`src/rtl/mc_pkg.sv`:
```
// Shared types and encodings for the multicycle RISC-V control unit.
// Latency: n/a (declarations and pure helper functions only).
// Backpressure: n/a.
package mc_pkg;

  typedef enum logic [3:0] {
    FETCH, DECODE, MEMADR, MEMREAD, MEMWB, MEMWRITE,
    EXECUTER, EXECUTEI, ALUWB, BEQ, JAL
  } state_t;

  // Opcodes recognised by the decoder
  localparam logic [6:0] OP_LW    = 7'b0000011;
  localparam logic [6:0] OP_SW    = 7'b0100011;
  localparam logic [6:0] OP_RTYPE = 7'b0110011;
  localparam logic [6:0] OP_ITYPE = 7'b0010011;
  localparam logic [6:0] OP_BEQ   = 7'b1100011;
  localparam logic [6:0] OP_JAL   = 7'b1101111;

  // Immediate extender selects
  localparam logic [1:0] IMM_I = 2'b00;
  localparam logic [1:0] IMM_S = 2'b01;
  localparam logic [1:0] IMM_B = 2'b10;
  localparam logic [1:0] IMM_J = 2'b11;

  // ALU operation classes handed to the ALU decoder
  localparam logic [1:0] ALUOP_ADD  = 2'b00;
  localparam logic [1:0] ALUOP_SUB  = 2'b01;
  localparam logic [1:0] ALUOP_FUNC = 2'b10;

  // ALU control encodings
  localparam logic [2:0] ALU_ADD = 3'b000;
  localparam logic [2:0] ALU_SUB = 3'b001;
  localparam logic [2:0] ALU_AND = 3'b010;
  localparam logic [2:0] ALU_OR  = 3'b011;
  localparam logic [2:0] ALU_SLT = 3'b101;

  // Moore output bundle held in a register alongside the state
  typedef struct packed {
    logic       adrsrc;
    logic       irwrite;
    logic [1:0] alusrca;
    logic [1:0] alusrcb;
    logic [1:0] aluop;
    logic [1:0] resultsrc;
    logic       pcupdate;
    logic       branch;
    logic       regwrite;
    logic       memwrite;
  } ctl_t;

  // Per-state control values; anything not set stays 0
  function automatic ctl_t ctl_of(input state_t s);
    ctl_t c;
    c = '0;
    case (s)
      FETCH:    begin c.irwrite = 1'b1; c.alusrcb = 2'b10; c.resultsrc = 2'b10; c.pcupdate = 1'b1; end
      DECODE:   begin c.alusrca = 2'b01; c.alusrcb = 2'b01; end
      MEMADR:   begin c.alusrca = 2'b10; c.alusrcb = 2'b01; end
      MEMREAD:  begin c.adrsrc = 1'b1; end
      MEMWB:    begin c.resultsrc = 2'b01; c.regwrite = 1'b1; end
      MEMWRITE: begin c.adrsrc = 1'b1; c.memwrite = 1'b1; end
      EXECUTER: begin c.alusrca = 2'b10; c.aluop = ALUOP_FUNC; end
      EXECUTEI: begin c.alusrca = 2'b10; c.alusrcb = 2'b01; c.aluop = ALUOP_FUNC; end
      ALUWB:    begin c.regwrite = 1'b1; end
      BEQ:      begin c.alusrca = 2'b10; c.aluop = ALUOP_SUB; c.branch = 1'b1; end
      JAL:      begin c.alusrca = 2'b01; c.alusrcb = 2'b10; c.pcupdate = 1'b1; end
      default:  c = '0;
    endcase
    return c;
  endfunction

  // Opcode is only consulted in DECODE and MEMADR
  function automatic state_t next_state(input state_t s, input logic [6:0] op);
    state_t n;
    n = FETCH;
    case (s)
      FETCH: n = DECODE;
      DECODE: begin
        case (op)
          OP_LW, OP_SW: n = MEMADR;
          OP_RTYPE:     n = EXECUTER;
          OP_ITYPE:     n = EXECUTEI;
          OP_BEQ:       n = BEQ;
          OP_JAL:       n = JAL;
          default:      n = FETCH;
        endcase
      end
      MEMADR:   n = (op == OP_LW) ? MEMREAD : MEMWRITE;
      MEMREAD:  n = MEMWB;
      EXECUTER: n = ALUWB;
      EXECUTEI: n = ALUWB;
      JAL:      n = ALUWB;
      default:  n = FETCH;
    endcase
    return n;
  endfunction

  // Immediate format follows the opcode regardless of state
  function automatic logic [1:0] imm_of(input logic [6:0] op);
    logic [1:0] i;
    case (op)
      OP_SW:   i = IMM_S;
      OP_BEQ:  i = IMM_B;
      OP_JAL:  i = IMM_J;
      default: i = IMM_I;
    endcase
    return i;
  endfunction

endpackage

```
`src/rtl/alu_decoder.sv`:
```
// Maps ALU operation class plus funct fields to an ALU control code.
// Latency: purely combinational.
// Backpressure: none.
module alu_decoder
  import mc_pkg::*;
(
  input  logic [1:0] aluop,
  input  logic [2:0] funct3,
  input  logic       op5,
  input  logic       funct7b5,
  output logic [2:0] alucontrol
);

  // Subtract only for R-type with funct7[5] set; I-type add has no sub form
  always_comb begin
    alucontrol = ALU_ADD;
    case (aluop)
      ALUOP_ADD: alucontrol = ALU_ADD;
      ALUOP_SUB: alucontrol = ALU_SUB;
      ALUOP_FUNC: begin
        case (funct3)
          3'b000:  alucontrol = (op5 && funct7b5) ? ALU_SUB : ALU_ADD;
          3'b010:  alucontrol = ALU_SLT;
          3'b110:  alucontrol = ALU_OR;
          3'b111:  alucontrol = ALU_AND;
          default: alucontrol = ALU_ADD;
        endcase
      end
      default: alucontrol = ALU_ADD;
    endcase
  end

endmodule

```
`src/rtl/mc_controller.sv`:
```
// Multicycle RISC-V control FSM driving datapath selects and write strobes.
// Latency: 2..5 cycles per instruction; pcwrite follows zero combinationally.
// Backpressure: none; the FSM advances every cycle outside reset.
module mc_controller
  import mc_pkg::*;
(
  input  logic       clk,
  input  logic       rst_n,
  input  logic [6:0] op,
  input  logic [2:0] funct3,
  input  logic       funct7b5,
  input  logic       zero,
  output logic [1:0] immsrc,
  output logic [1:0] alusrca,
  output logic [1:0] alusrcb,
  output logic [1:0] resultsrc,
  output logic       adrsrc,
  output logic [2:0] alucontrol,
  output logic       irwrite,
  output logic       pcwrite,
  output logic       regwrite,
  output logic       memwrite
);

  state_t state;
  ctl_t   ctl_q;
  ctl_t   ctl;

  // State register; Moore outputs are registered for the state being entered
  always_ff @(posedge clk) begin
    if (!rst_n) begin
      state <= FETCH;
      ctl_q <= ctl_of(FETCH);
    end else begin
      state <= next_state(state, op);
      ctl_q <= ctl_of(next_state(state, op));
    end
  end

  // While reset is low, selects show FETCH values and all strobes are quiet
  always_comb begin
    ctl = ctl_q;
    if (!rst_n) begin
      ctl          = ctl_of(FETCH);
      ctl.irwrite  = 1'b0;
      ctl.pcupdate = 1'b0;
      ctl.branch   = 1'b0;
      ctl.regwrite = 1'b0;
      ctl.memwrite = 1'b0;
    end
  end

  assign immsrc    = imm_of(op);
  assign alusrca   = ctl.alusrca;
  assign alusrcb   = ctl.alusrcb;
  assign resultsrc = ctl.resultsrc;
  assign adrsrc    = ctl.adrsrc;
  assign irwrite   = ctl.irwrite;
  assign regwrite  = ctl.regwrite;
  assign memwrite  = ctl.memwrite;
  assign pcwrite   = ctl.pcupdate | (ctl.branch & zero);

  alu_decoder u_alu_decoder (
    .aluop      (ctl.aluop),
    .funct3     (funct3),
    .op5        (op[5]),
    .funct7b5   (funct7b5),
    .alucontrol (alucontrol)
  );

endmodule

```
`config.mk`:
```
export PLATFORM = ihp-sg13g2
export DESIGN_NAME = mc_controller
export DESIGN_NICKNAME = d
export VERILOG_FILES = /design/src/rtl/mc_pkg.sv /design/src/rtl/alu_decoder.sv /design/src/rtl/mc_controller.sv
export SDC_FILE = /design/constraint.sdc
export NUM_CORES = 1
export LEC_CHECK = 0
export BUFFER_PORTS_ARGS = -buffer_cell sg13g2_buf_2
export CAP_MARGIN = 5
export CORE_MARGIN = 24
export CORE_UTILIZATION = 44
export DETAILED_ROUTE_END_ITERATION = 8
export GPL_TIMING_DRIVEN = 0
export PLACE_DENSITY = 0.7
export SETUP_SLACK_MARGIN = 0.3
export SYNTH_ARGS = -nofsm -noshare
export SYNTH_HDL_FRONTEND = slang
export SYNTH_SLANG_ARGS = --single-unit
```
`constraint.sdc`:
```
create_clock -name clk -period 3.4 [get_ports clk]
set_clock_uncertainty 0.15 [all_clocks]
set_input_delay 0.34 -clock clk [delete_from_list [all_inputs] [get_ports clk]]
set_output_delay 0.34 -clock clk [all_outputs]
set_load 0.005 [all_outputs]
```
Word level (Yosys, flattened, before mapping)
Cells that the tools add are included.
{"block": "word_totals", "regBits": 18, "in_bits": 14, "output_inout_bits": 16, "word_cells": 72}
{"block": "classes", "n_eq_ne": 27, "muxes": 19, "bitwise": 2, "reduce_logical": 13}
{"cell": "$pmux W4 S5", "count": 2}
{"cell": "$eq A4 B3 Y1 const B", "count": 6}
{"cell": "$eq A4 B2 Y1 const B", "count": 4}
{"cell": "$eq A4 B4 Y1 const B", "count": 4}
{"cell": "$pmux W2 S2", "count": 4}
{"cell": "$eq A7 B6 Y1 const B", "count": 2}
{"cell": "$eq A7 B7 Y1 const B", "count": 2}
{"cell": "$mux W14", "count": 1}
{"cell": "$pmux W3 S4", "count": 1}
{"cell": "$reduce_or A2 Y1", "count": 6}
{"cell": "$eq A4 B1 Y1 const B", "count": 2}
{"cell": "$logic_not A4 Y1", "count": 2}
{"cell": "$eq A7 B2 Y1 const B", "count": 1}
{"cell": "$eq A7 B5 Y1 const B", "count": 1}
{"cell": "$mux W1", "count": 7}
{"cell": "$eq A3 B3 Y1 const B", "count": 2}
{"cell": "$pmux W2 S3", "count": 1}
{"cell": "$pmux W3 S2", "count": 1}
{"cell": "$reduce_or A3 Y1", "count": 2}
{"cell": "$mux W4", "count": 1}
{"cell": "$reduce_or A4 Y1", "count": 1}
{"cell": "$eq A3 B2 Y1 const B", "count": 1}
{"cell": "$logic_not A3 Y1", "count": 1}
{"cell": "$mux W3", "count": 1}
{"cell": "other kinds (5)", "count": 5}

Longest topological paths before layout
Gate-level depths: netlist (run 1).
{"block": "logic_depth", "ltp_word": 8, "ltp_mapped": 6, "depth_no_buf": 5}

By module
From an unflattened synthesis (run 1), not the netlist that was laid out.
{"block": "unflattened", "hier_cells": 112, "hier_area_um2": 1662.0}
{"module": "mc_controller", "instances": 1, "cells_per_inst": 103, "area_per_inst_um2": 1574.9, "seq_area_each_um2": 783.8}
{"module": "alu_decoder", "instances": 1, "cells_per_inst": 9, "area_per_inst_um2": 87.1, "seq_area_each_um2": 0.0}

Least setup slack after synthesis (run 1)
OpenSTA, ideal clock, no wires.
{"block": "synth_timing", "path_type": "in2reg", "startpoint": "in op[0]", "endpoint": "reg ctl_q[8] (netlist bit)", "setup_time_ps": 117, "t_arrival_ps": 1042, "t_required_ps": 3133, "path_slack_ps": 2091, "path_stages": 5, "n_path_buf": 0, "cell_sequence": "nand4_1 nor4_2 or2_2 and4_1 a21o_1"}
{"block": "synth_between", "elab_chain_len": 8, "elab_cells_between_ends": 19, "classes_between": "10 x eq/ne; 5 x mux; 4 x reduce/logical"}
{"element": "from (decl)", "line_no": "mc_controller.sv:9", "rtl": "input logic [6:0] op,"}
{"element": "$eq A7 B2 Y1 / $eq A7 B6 Y1 (equally long branches)", "line_no": "mc_pkg.sv:79, mc_pkg.sv:88"}
{"element": "$reduce_or A2 Y1", "line_no": "mc_pkg.sv:79", "rtl": "case (op)"}
{"element": "$pmux W4 S5", "line_no": "mc_pkg.sv:79"}
{"element": "$pmux W4 S5 *", "line_no": "mc_pkg.sv:76", "rtl": "case (s)"}
{"element": "$mux W4 *", "line_no": "mc_controller.sv:31", "rtl": "if (!rst_n) begin"}
{"element": "$eq A4 B3 Y1 (tied with other cells)", "line_no": "mc_pkg.sv:55", "rtl": "case (s)"}
{"element": "$reduce_or A3 Y1 (no source line) / $reduce_or A2 Y1 (equally long branches)"}
{"element": "$pmux W2 S2 *", "line_no": "mc_pkg.sv:55"}
{"element": "to (signal assigned)", "line_no": "mc_controller.sv:33", "rtl": "ctl_q <= ctl_of(FETCH);"}
{"element": "to (signal assigned)", "line_no": "mc_controller.sv:36", "rtl": "ctl_q <= ctl_of(next_state(state, op));"}
{"element": "to (decl)", "line_no": "mc_controller.sv:26", "rtl": "ctl_t ctl_q;"}
Every way passes the cells marked *; elsewhere a longest branch is shown, timed or not. The select of a mux whose other input is x is not followed.
A chain may end at the register's enable or synchronous reset.

Worst setup path after layout (run 1)
{"block": "layout_timing", "startpoint": "in rst_n", "endpoint": "out alusrca[0]"}
{"block": "layout_between", "elab_chain_len": 1}
{"element": "from (decl)", "line_no": "mc_controller.sv:8", "rtl": "input logic rst_n,"}
{"element": "$mux W14", "line_no": "mc_controller.sv:43", "rtl": "if (!rst_n) begin"}
{"element": "to (decl)", "line_no": "mc_controller.sv:14", "rtl": "output logic [1:0] alusrca,"}
Every way passes these cells.

==> results of run 1 <==
==> metal layers <==
metal / up-vias / GRT usage [%]
Metal5: - / 0
Metal4: 0 / 0
Metal3: 16 / 6.51
Metal2: 379 / 10.4
Metal1: 481 / -
==> flip-flops by register name (all words and copies together), names as in the netlist <==
register and flops:
ctl_q 12, state 4
==> per-stage QoR <==
step | setup slack [ns] | cell area (µm²)
2_1_floorplan | 2.09 | 1810
3_3_place_gp | 1.91 | 2070
3_5_place_dp | 1.76 | 2090
4_1_cts | 1.76 | 2140
5_1_grt | 1.66 | 2140
6_report | 1.78 | 2140
==> final cells by class <==
type	instances	area [µm²]
Fill cell	192	1370
Multi-Input combinational cell	82	800
Sequential cell	16	784
Timing Repair Buffer	32	285
Tie cell	16	116
Buffer	4	59.9
Inverter	9	49.0
Clock buffer	5	45.4
==> path summary, 6_finish.rpt <==
path,start,to
min reg2reg,state[1],ctl_q[10]
max,rst_n,alusrca[0]
min,state[1],ctl_q[10]
max reg2reg,state[1],ctl_q[11]
==> worst max-delay path, stage by stage <==
cell and delay, ns:
buf_2 0.07, buf_4 0.09, buf_1 0.16, buf_1 0.12
buf_1 0.16, and2_1 0.12, buf_2 0.08
==> cells by family after synthesis <==
kind of cell	count (synthesis)
AO/OA/AOI/OAI	18
XOR/XNOR	2
buffers and inverters	13
flip-flops	16
multiplexers	1
other	1
AND/OR/NAND/NOR	61
==> cells in the mapped netlist <==
| cell type | count | area share (%) |
|---|---|---|
| nor4_1 | 1 | 0.64 |
| xnor2_1 | 1 | 0.85 |
| nand4_1 | 3 | 1.9 |
| inv_1 | 9 | 2.9 |
| a21oi_1 | 9 | 4.8 |
| dfrbpq_1 | 16 | 46 |
| nor3_1 | 9 | 4.8 |
| mux2_1 | 1 | 1.1 |
| o21ai_1 | 7 | 3.7 |
| nor4_2 | 2 | 2.6 |
| tiehi | 1 | 0.43 |
| buf_8 | 1 | 1.4 |
| nand2_1 | 4 | 1.7 |
| or2_2 | 3 | 1.9 |
| nor2b_1 | 4 | 2.1 |
| a21o_1 | 1 | 0.75 |
| buf_1 | 1 | 0.43 |
| nand2b_1 | 5 | 2.7 |
| and3_1 | 2 | 1.5 |
| buf_4 | 2 | 1.7 |
| xor2_1 | 1 | 0.85 |
| nand2b_2 | 1 | 0.85 |
| nand3b_1 | 1 | 0.75 |
| and4_1 | 1 | 0.85 |
| a22oi_1 | 1 | 0.64 |
| nand3_1 | 4 | 2.1 |
| and2_1 | 9 | 4.8 |
| nor2_1 | 12 | 5.1 |
==> where the power goes <==
group	total (mW)	internal [mW]	switching (mW)
Sequential	0.259	0.257	0.00187
Combinational	0.0339	0.0154	0.0185
Clock	0.0688	0.0290	0.0397
==> summary.txt, run 1 <==
Setup path
  • Worst-path fanout max: 8
  • Req. time, crit path: approximately 2.9 ns
  • Worst r2r path cells: 7
  • FF-to-FF setup slack: between 2 and 2.5 ns
  • Startpoint class of the critical path: primary input
  • Kind of critical path: in -> out
  • WP data arrival: around 1.1 ns
  • CP endpoint kind: output port

Die
  • Die Y: ~110 µm
  • Core area: 3510 µm²
  • Row count: 15
  • Tapcells: 0
  • Initial Utilization: around 48%
  • Die Wd: approximately 110 µm
  • Full die area: ~12000 µm²
  • IO Pins: 30

GRT
  • Vias in the first global route: 906
  • GRT Overall Usage: approximately 4.1%
  • Pin count of the biggest net entering global routing: 9
  • Initial antenna violation count: 0
  • Grt ovf: 0
  • First-pass GRT wire length: ~5.5 mm

CTS
  • Root Buffer: buf_2
  • H-tree Lvls: 2
  • Postcts setup bufs: 0
  • Worst-Skew Late Latency: roughly 0.18 ns
  • CTS tree: built
  • Worst-path clk slew: ~0.05 ns
  • TritonCTS buffer count: 5
  • Post_cts resized: 0
  • CTS Sinks: 16
  • Post-CTS Hold Buffers: 0
  • Max Root-Sink Buffers: 2

Route
  • Residual DRC: 0
  • Routed Antenna Nets: 0
  • Max Used Layer: Metal4
  • Vias/cell: between 5 and 6
  • DR vias: slightly below 900
  • Wirelength, routed: about 3.4 mm
  • Metal3 wire len: between 1 and 1.5 mm
  • Initial DRT Pass Iterations: 4
  • WL Metal2: about 1.8 mm
  • Routed wire per std cell: around 21 µm
  • 1st-iter DRT viols: 99
  • DR WL Metal4: ~110 µm

Synthesis
  • Synth Warn #: 1
  • Syn avg cell area: 15.2 µm²
  • Largest family of logic cells by synthesized area: simple AND/OR/NAND/NOR gates
  • Post-synthesis compound-gate area fraction: 9.92%
  • Cells after Synth: around 110
  • Mapped Area: around 1700 µm²
  • Xor/xnor share of the synthesized area: around 1.7%
  • Netlist cell types: 28
  • Simple-Gate Fraction of Synth Area: between 30% and 40%
  • Count of state elements after synthesis: 16
  • Sequential share of the synthesized area: 46.1%
  • Mux share of post-synthesis cell area: ~1.1%

Cells and area
  • Finished Layout Cells: about 160
  • Util after Layout: between 60% and 70%
  • Area growth from synthesis to layout: 25.8%
  • Fraction of layout cells with a size suffix above 1: about a quarter
  • Most common cell after layout, fill and taps aside: buf_2
  • ANT cells: 0
  • Most frequent cells in the layout: buf_2, dfrbpq_1, tiehi, nor2_1
  • Fin nets: 180

STA
  • Max Slew Vio Count: 0
  • Final worst-path cycle share: between 40% and 50%
  • Highest clock rate: slightly above 0.6 GHz
  • RSZ-0062 raised after global routing: no
  • Max-fanout violation count: 0
  • Setup TNS: 0 ns
  • Relative slew slack: between 80 and 90%
  • Worst Hold Slack: ~0.18 ns
  • Worst slew pin tran: ~0.32 ns
  • Final setup fails: 0
  • Tmin final: around 1.6 ns
  • Hold Vio Cnt, Final: 0

Hold path
  • Hold depth: 2
  • Hold/Removal Path Class: reg -> reg

Power
  • Power Total: between 300 and 400 µW
  • Peak VDD IR: just under 1 mV
  • Leak: between 90 and 100 nW
  • Pwr Density: roughly 170 nW/µm²

Outcome
  • Outcome: completed

Job
  • Max-cap check violation count: 0

Placement
  • DP Cell Count: between 150 and 200
  • GPL Wtd Cong: ~0.53
  • I/O Buffers: 29
  • HPWL Detailed: between 2 and 3 mm
Power figures use the tool's default switching activity.
==> run 2: changes to the inputs <==
==> constraint.sdc (replaced) <==
create_clock -name clk -period 1.7 [get_ports clk]
set_clock_uncertainty 0.15 [all_clocks]
set_input_delay 0.17 -clock clk [delete_from_list [all_inputs] [get_ports clk]]
set_output_delay 0.17 -clock clk [all_outputs]
set_load 0.005 [all_outputs]
==> summary.txt, run 2 (synthesis results as in run 1) <==
Cells and area
  • Largest registers: ctl_q x12, state x4
  • Util after Layout: 61.7%
  • Largest register FFs: 12
  • Most common cell after layout, fill and taps aside: buf_2
  • Finished Layout Cells: approximately 170
  • Final instance area: between 2000 and 2500 µm²
  • Most frequent cells in the layout: buf_2, dfrbpq_1, tiehi, nor2_1
  • Fraction of layout cells with a size suffix above 1: between 20% and 30%
  • Fin nets: 183
  • Area growth from synthesis to layout: 27.3%
  • ANT cells: 0
  • Largest Register: ctl_q

GRT
  • Grt ovf: 0
  • First-pass GRT wire length: roughly 5.5 mm
  • Metal3 Use GR: between 6 and 7%
  • Metal4 usage: 0%
  • Metal2 Use GR: 10.4%
  • Vias in the first global route: slightly above 900
  • Grt peak-use layer: Metal2
  • Initial antenna violation count: 0
  • GRT Overall Usage: 4.11%
  • Pin count of the biggest net entering global routing: 9

Setup path
  • Worst-path fanout max: 8
  • Startpoint class of the critical path: flop
  • CP endpoint kind: flop
  • Kind of critical path: reg -> reg
  • FF-to-FF setup slack: 0.36 ns
  • WP data arrival: around 1.2 ns
  • Req. time, crit path: 1.60 ns

Outcome
  • Outcome: completed

Placement
  • Placed Area: about 2100 µm²
  • GPL Wtd Cong: between 0.5 and 0.6
  • Dpl ws: 0.332 ns
  • I/O Buffers: 29
  • HPWL Detailed: 2.85 mm
  • DP Cell Count: 159

Die
  • Core area: approximately 3500 µm²
  • Die Y: 110 µm
  • Die Wd: roughly 110 µm
  • IO Pins: 30
  • Full die area: ~12000 µm²
  • Initial Utilization: roughly half
  • Tapcells: 0
  • Row count: 15

CTS
  • CTS Sinks: 16
  • TritonCTS buffer count: 5
  • Post-CTS Hold Buffers: 0
  • H-tree Lvls: 2
  • Worst-path clk slew: roughly 0.05 ns
  • CTS tree: built
  • Root Buffer: buf_2
  • Max Root-Sink Buffers: 2
  • Worst-Skew Late Latency: roughly 0.18 ns

STA
  • Tmin final: around 1.3 ns
  • Max-fanout violation count: 0
  • Hold Vio Cnt, Final: 0
  • Final worst-path cycle share: around four fifths
  • RSZ-0062 raised after global routing: no
  • Max Slew Vio Count: 0
  • Final setup fails: 0
  • Setup slack after layout: around 0.36 ns
  • Setup TNS: 0 ns
  • Relative slew slack: 87.4%
  • Highest clock rate: roughly 0.75 GHz
  • Worst slew pin tran: ~0.32 ns

Route
  • Initial DRT Pass Iterations: 4
  • Routed Antenna Nets: 0
  • DR vias: 894
  • Vias/cell: ~5.4
  • Wirelength, routed: around 3.5 mm
  • Routed wire per std cell: between 20 and 25 µm
  • Residual DRC: 0
  • 1st-iter DRT viols: 100

Job
  • Max-cap check violation count: 0

Hold path
  • Hold/Removal Path Class: in -> reg

Power
  • Leak: about 95 nW
  • Peak VDD IR: approximately 1.9 mV
  • Pwr Density: 335 nW/µm²
-- run 2: changes by cell type in the layout (fill, tap and decap cells not counted) --
cell and delta:
buf_2 +2, buf_1 +1
-- run 2: worst max-delay path, cell delays in order (launching register included) --
cell,delay (ns)
dfrbpq_1,0.19
buf_8,0.08
buf_2,0.11
nand2b_2,0.15
nor4_2,0.13
or2_2,0.14
nand4_1,0.14
o21ai_1,0.12
-- run 2: path summary, 6_finish.rpt --
check	end	from	cells after the start
worst max-delay path	ctl_q[11]	state[1]	7
worst min-delay path	state[2]	op[4]	3
worst max register to register	ctl_q[11]	state[1]	7
worst min register to register	ctl_q[10]	state[1]	2
-- run 2: what timing repair did --
item,CTS,global route
gates resized for setup,0,2
setup endpoints to repair,0,4
setup buffers,0,3
-- run 2: report_power, final --
group / switching (mW) / internal (mW)
logic: 0.0379 / 0.0321
clock network: 0.0790 / 0.0580
registers: 0.00375 / 0.514
-- run 2: per-layer routing --
layer	routed length (µm)	part of all wire [%]
Metal5	0	0
Metal4	92	2.6
Metal3	1490	43
Metal2	1890	54
-- run 2: cell type report --
class,count,area [µm²]
fillers,191,1350
multi-input cells,82,800
flip-flops and latches,16,784
repair buffers,35,310
tie cells,16,116
plain buffers,4,59.9
inverters,9,49.0
clock buffers,5,45.4
-- run 2: per-stage QoR --
stage	hold WS, ns	total power, mW
6_report	0.0697	0.725
5_1_grt	0.0605	0.757
4_1_cts	0.0588	0.729
3_5_place_dp	0.172	0.592
3_3_place_gp	0.191	0.590
2_1_floorplan	0.139	0.562
==> run 3: changes to the inputs <==
--- a/config.mk
+++ b/config.mk
@@ -11,7 +11,7 @@
 export CORE_UTILIZATION = 44
 export DETAILED_ROUTE_END_ITERATION = 8
 export GPL_TIMING_DRIVEN = 0
-export PLACE_DENSITY = 0.7
+export PLACE_DENSITY = 0.73
 export SETUP_SLACK_MARGIN = 0.3
 export SYNTH_ARGS = -nofsm -noshare
 export SYNTH_HDL_FRONTEND = slang
==> constraint.sdc (replaced) <==
create_clock -name clk -period 1.2 [get_ports clk]
set_clock_uncertainty 0.15 [all_clocks]
set_input_delay 0.12 -clock clk [delete_from_list [all_inputs] [get_ports clk]]
set_output_delay 0.12 -clock clk [all_outputs]
set_load 0.005 [all_outputs]
==> summary.txt, run 3 (synthesis results as in run 1) <==
Outcome
  • Outcome: finished with violations
  • Failing checks: hold timing, setup timing

Setup path
  • Kind of critical path: reg -> reg
  • Crit path to: ctl_q[5]
  • FF-to-FF setup slack: -0.11 ns
  • Req. time, crit path: between 1 and 1.5 ns
  • Critical path origin: state[1]
  • RR Endpoint: ctl_q[5]
  • Startpoint class of the critical path: flop
  • WP data arrival: between 1 and 1.5 ns
  • CP endpoint kind: flop
  • Worst-path fanout max: 4
  • Worst r2r path cells: 8
  • FF-to-FF Start: state[1]

Cells and area
  • Most frequent cells in the layout: buf_2, buf_1, tiehi, dfrbpq_1, buf_16
  • Fraction of layout cells with a size suffix above 1: a little under two fifths
  • Largest Register: ctl_q
  • Largest registers: ctl_q x12, state x4
  • Largest register FFs: 12
  • Area growth from synthesis to layout: 74.3%
  • Final instance area: about 3000 µm²
  • Fin nets: between 200 and 250
  • Most common cell after layout, fill and taps aside: buf_2
  • Finished Layout Cells: approximately 200
  • ANT cells: 0

Route
  • Initial DRT Pass Iterations: 4
  • Residual DRC: 0
  • DR vias: roughly 1100
  • Vias/cell: around 5.6
  • Routed wire per std cell: about 25 µm
  • Wirelength, routed: 5.05 mm
  • 1st-iter DRT viols: approximately 160
  • Routed Antenna Nets: 0

Placement
  • GPL Wtd Cong: ~0.53
  • I/O Buffers: 29
  • Placed Area: ~2100 µm²
  • DP Cell Count: between 150 and 200
  • HPWL Detailed: just under 3 mm

GRT
  • Vias in the first global route: between 900 and 1000
  • Pin count of the biggest net entering global routing: 9
  • Initial antenna violation count: 0
  • GRT Overall Usage: 5.10%
  • Grt ovf: 0
  • First-pass GRT wire length: around 6.7 mm

CTS
  • Worst-path clk slew: about 0.050 ns
  • Worst-Skew Late Latency: 0.19 ns
  • H-tree Lvls: 2
  • TritonCTS buffer count: 5
  • CTS Sinks: 16
  • Max Root-Sink Buffers: 2
  • CTS tree: built
  • Root Buffer: buf_2

STA
  • Worst Hold Slack: -0.0205 ns
  • Setup slack after layout: -0.109 ns
  • Relative slew slack: roughly 87%
  • RSZ-0062 raised after global routing: yes
  • Hold Vio Cnt, Final: 2
  • Worst slew pin tran: between 0.3 and 0.4 ns
  • Max Slew Vio Count: 0
  • Final setup fails: 9
  • Final worst-path cycle share: 109%
  • Highest clock rate: ~0.76 GHz
  • Max-fanout violation count: 0
  • Tmin final: between 1 and 1.5 ns

Die
  • IO Pins: 30
  • Die Y: between 100 and 150 µm
  • Full die area: 12100 µm²
  • Die Wd: 110 µm
  • Initial Utilization: 48.4%
  • Tapcells: 0
  • Row count: 15
  • Core area: about 3500 µm²

Job
  • Max-cap check violation count: 0

Hold path
  • Hold/Removal Path Class: in -> reg
  • Hold wc startpoint: rst_n

Power
  • Pwr Density: about 380 nW/µm²
  • Peak VDD IR: 3.33 mV
  • Leak: 68.1 nW
## run 3: cell type report
class	instances	area [µm²]
repair buffers	70	942
fillers	121	548
tie cells	16	116
plain buffers	4	129
flip-flops and latches	16	791
inverters	9	56.2
clock buffers	5	45.4
multi-input cells	82	884
## run 3: repair_timing
item                                    4_1_cts  5_1_grt
endpoints found under the hold margin         5        3
gates resized for setup                      38       21
pin swaps                                    16       11
setup buffers                                20       17
endpoints found under the setup margin       30       25
## run 3: worst max-delay path, stage by stage (launching register included)
cell and delay, ns:
dfrbpq_2 0.20, buf_8 0.07, buf_16 0.06, nand2b_2 0.09, buf_2 0.09, nor2_2 0.04, a22oi_1 0.17, o21ai_1 0.13
o21ai_1 0.15
## run 3: metal layers
metal   share of wire (%)  routed length (µm)  track usage [%]  vias up
Metal4                7.8                 396                0        0
Metal5                  0                   0                0        -
Metal1                  -                   -                -      558
Metal2                 56                2840             15.0      503
Metal3                 36                1810             6.42       70
## run 3: worst min path at each step
stage	endpoint	depth (start not counted)
floorplan	state[0]	2
global placement	state[0]	3
detailed placement	ctl_q[10]	2
CTS	state[2]	3
global route	ctl_q[4]	3
finish	ctl_q[4]	3
## run 3: power by group
part / internal [mW] / switching, mW
combinational: 0.115 / 0.0747
clock: 0.0824 / 0.121
sequential: 0.729 / 0.00610
total: 0.926 / 0.202
## run 3: metrics by stage
step	power, mW	utilization (%)	TNS [ns]	worst slack [ns]
after floorplan	0.796	-	0	0.0995
after global routing	1.17	84.4	-1.24	-0.184
after CTS	1.08	73.6	-0.0370	-0.0188
after detailed placement	0.840	59.7	-0.699	-0.147
after global placement	0.835	59.1	-0.151	-0.0725
final	1.13	84.4	-0.705	-0.109
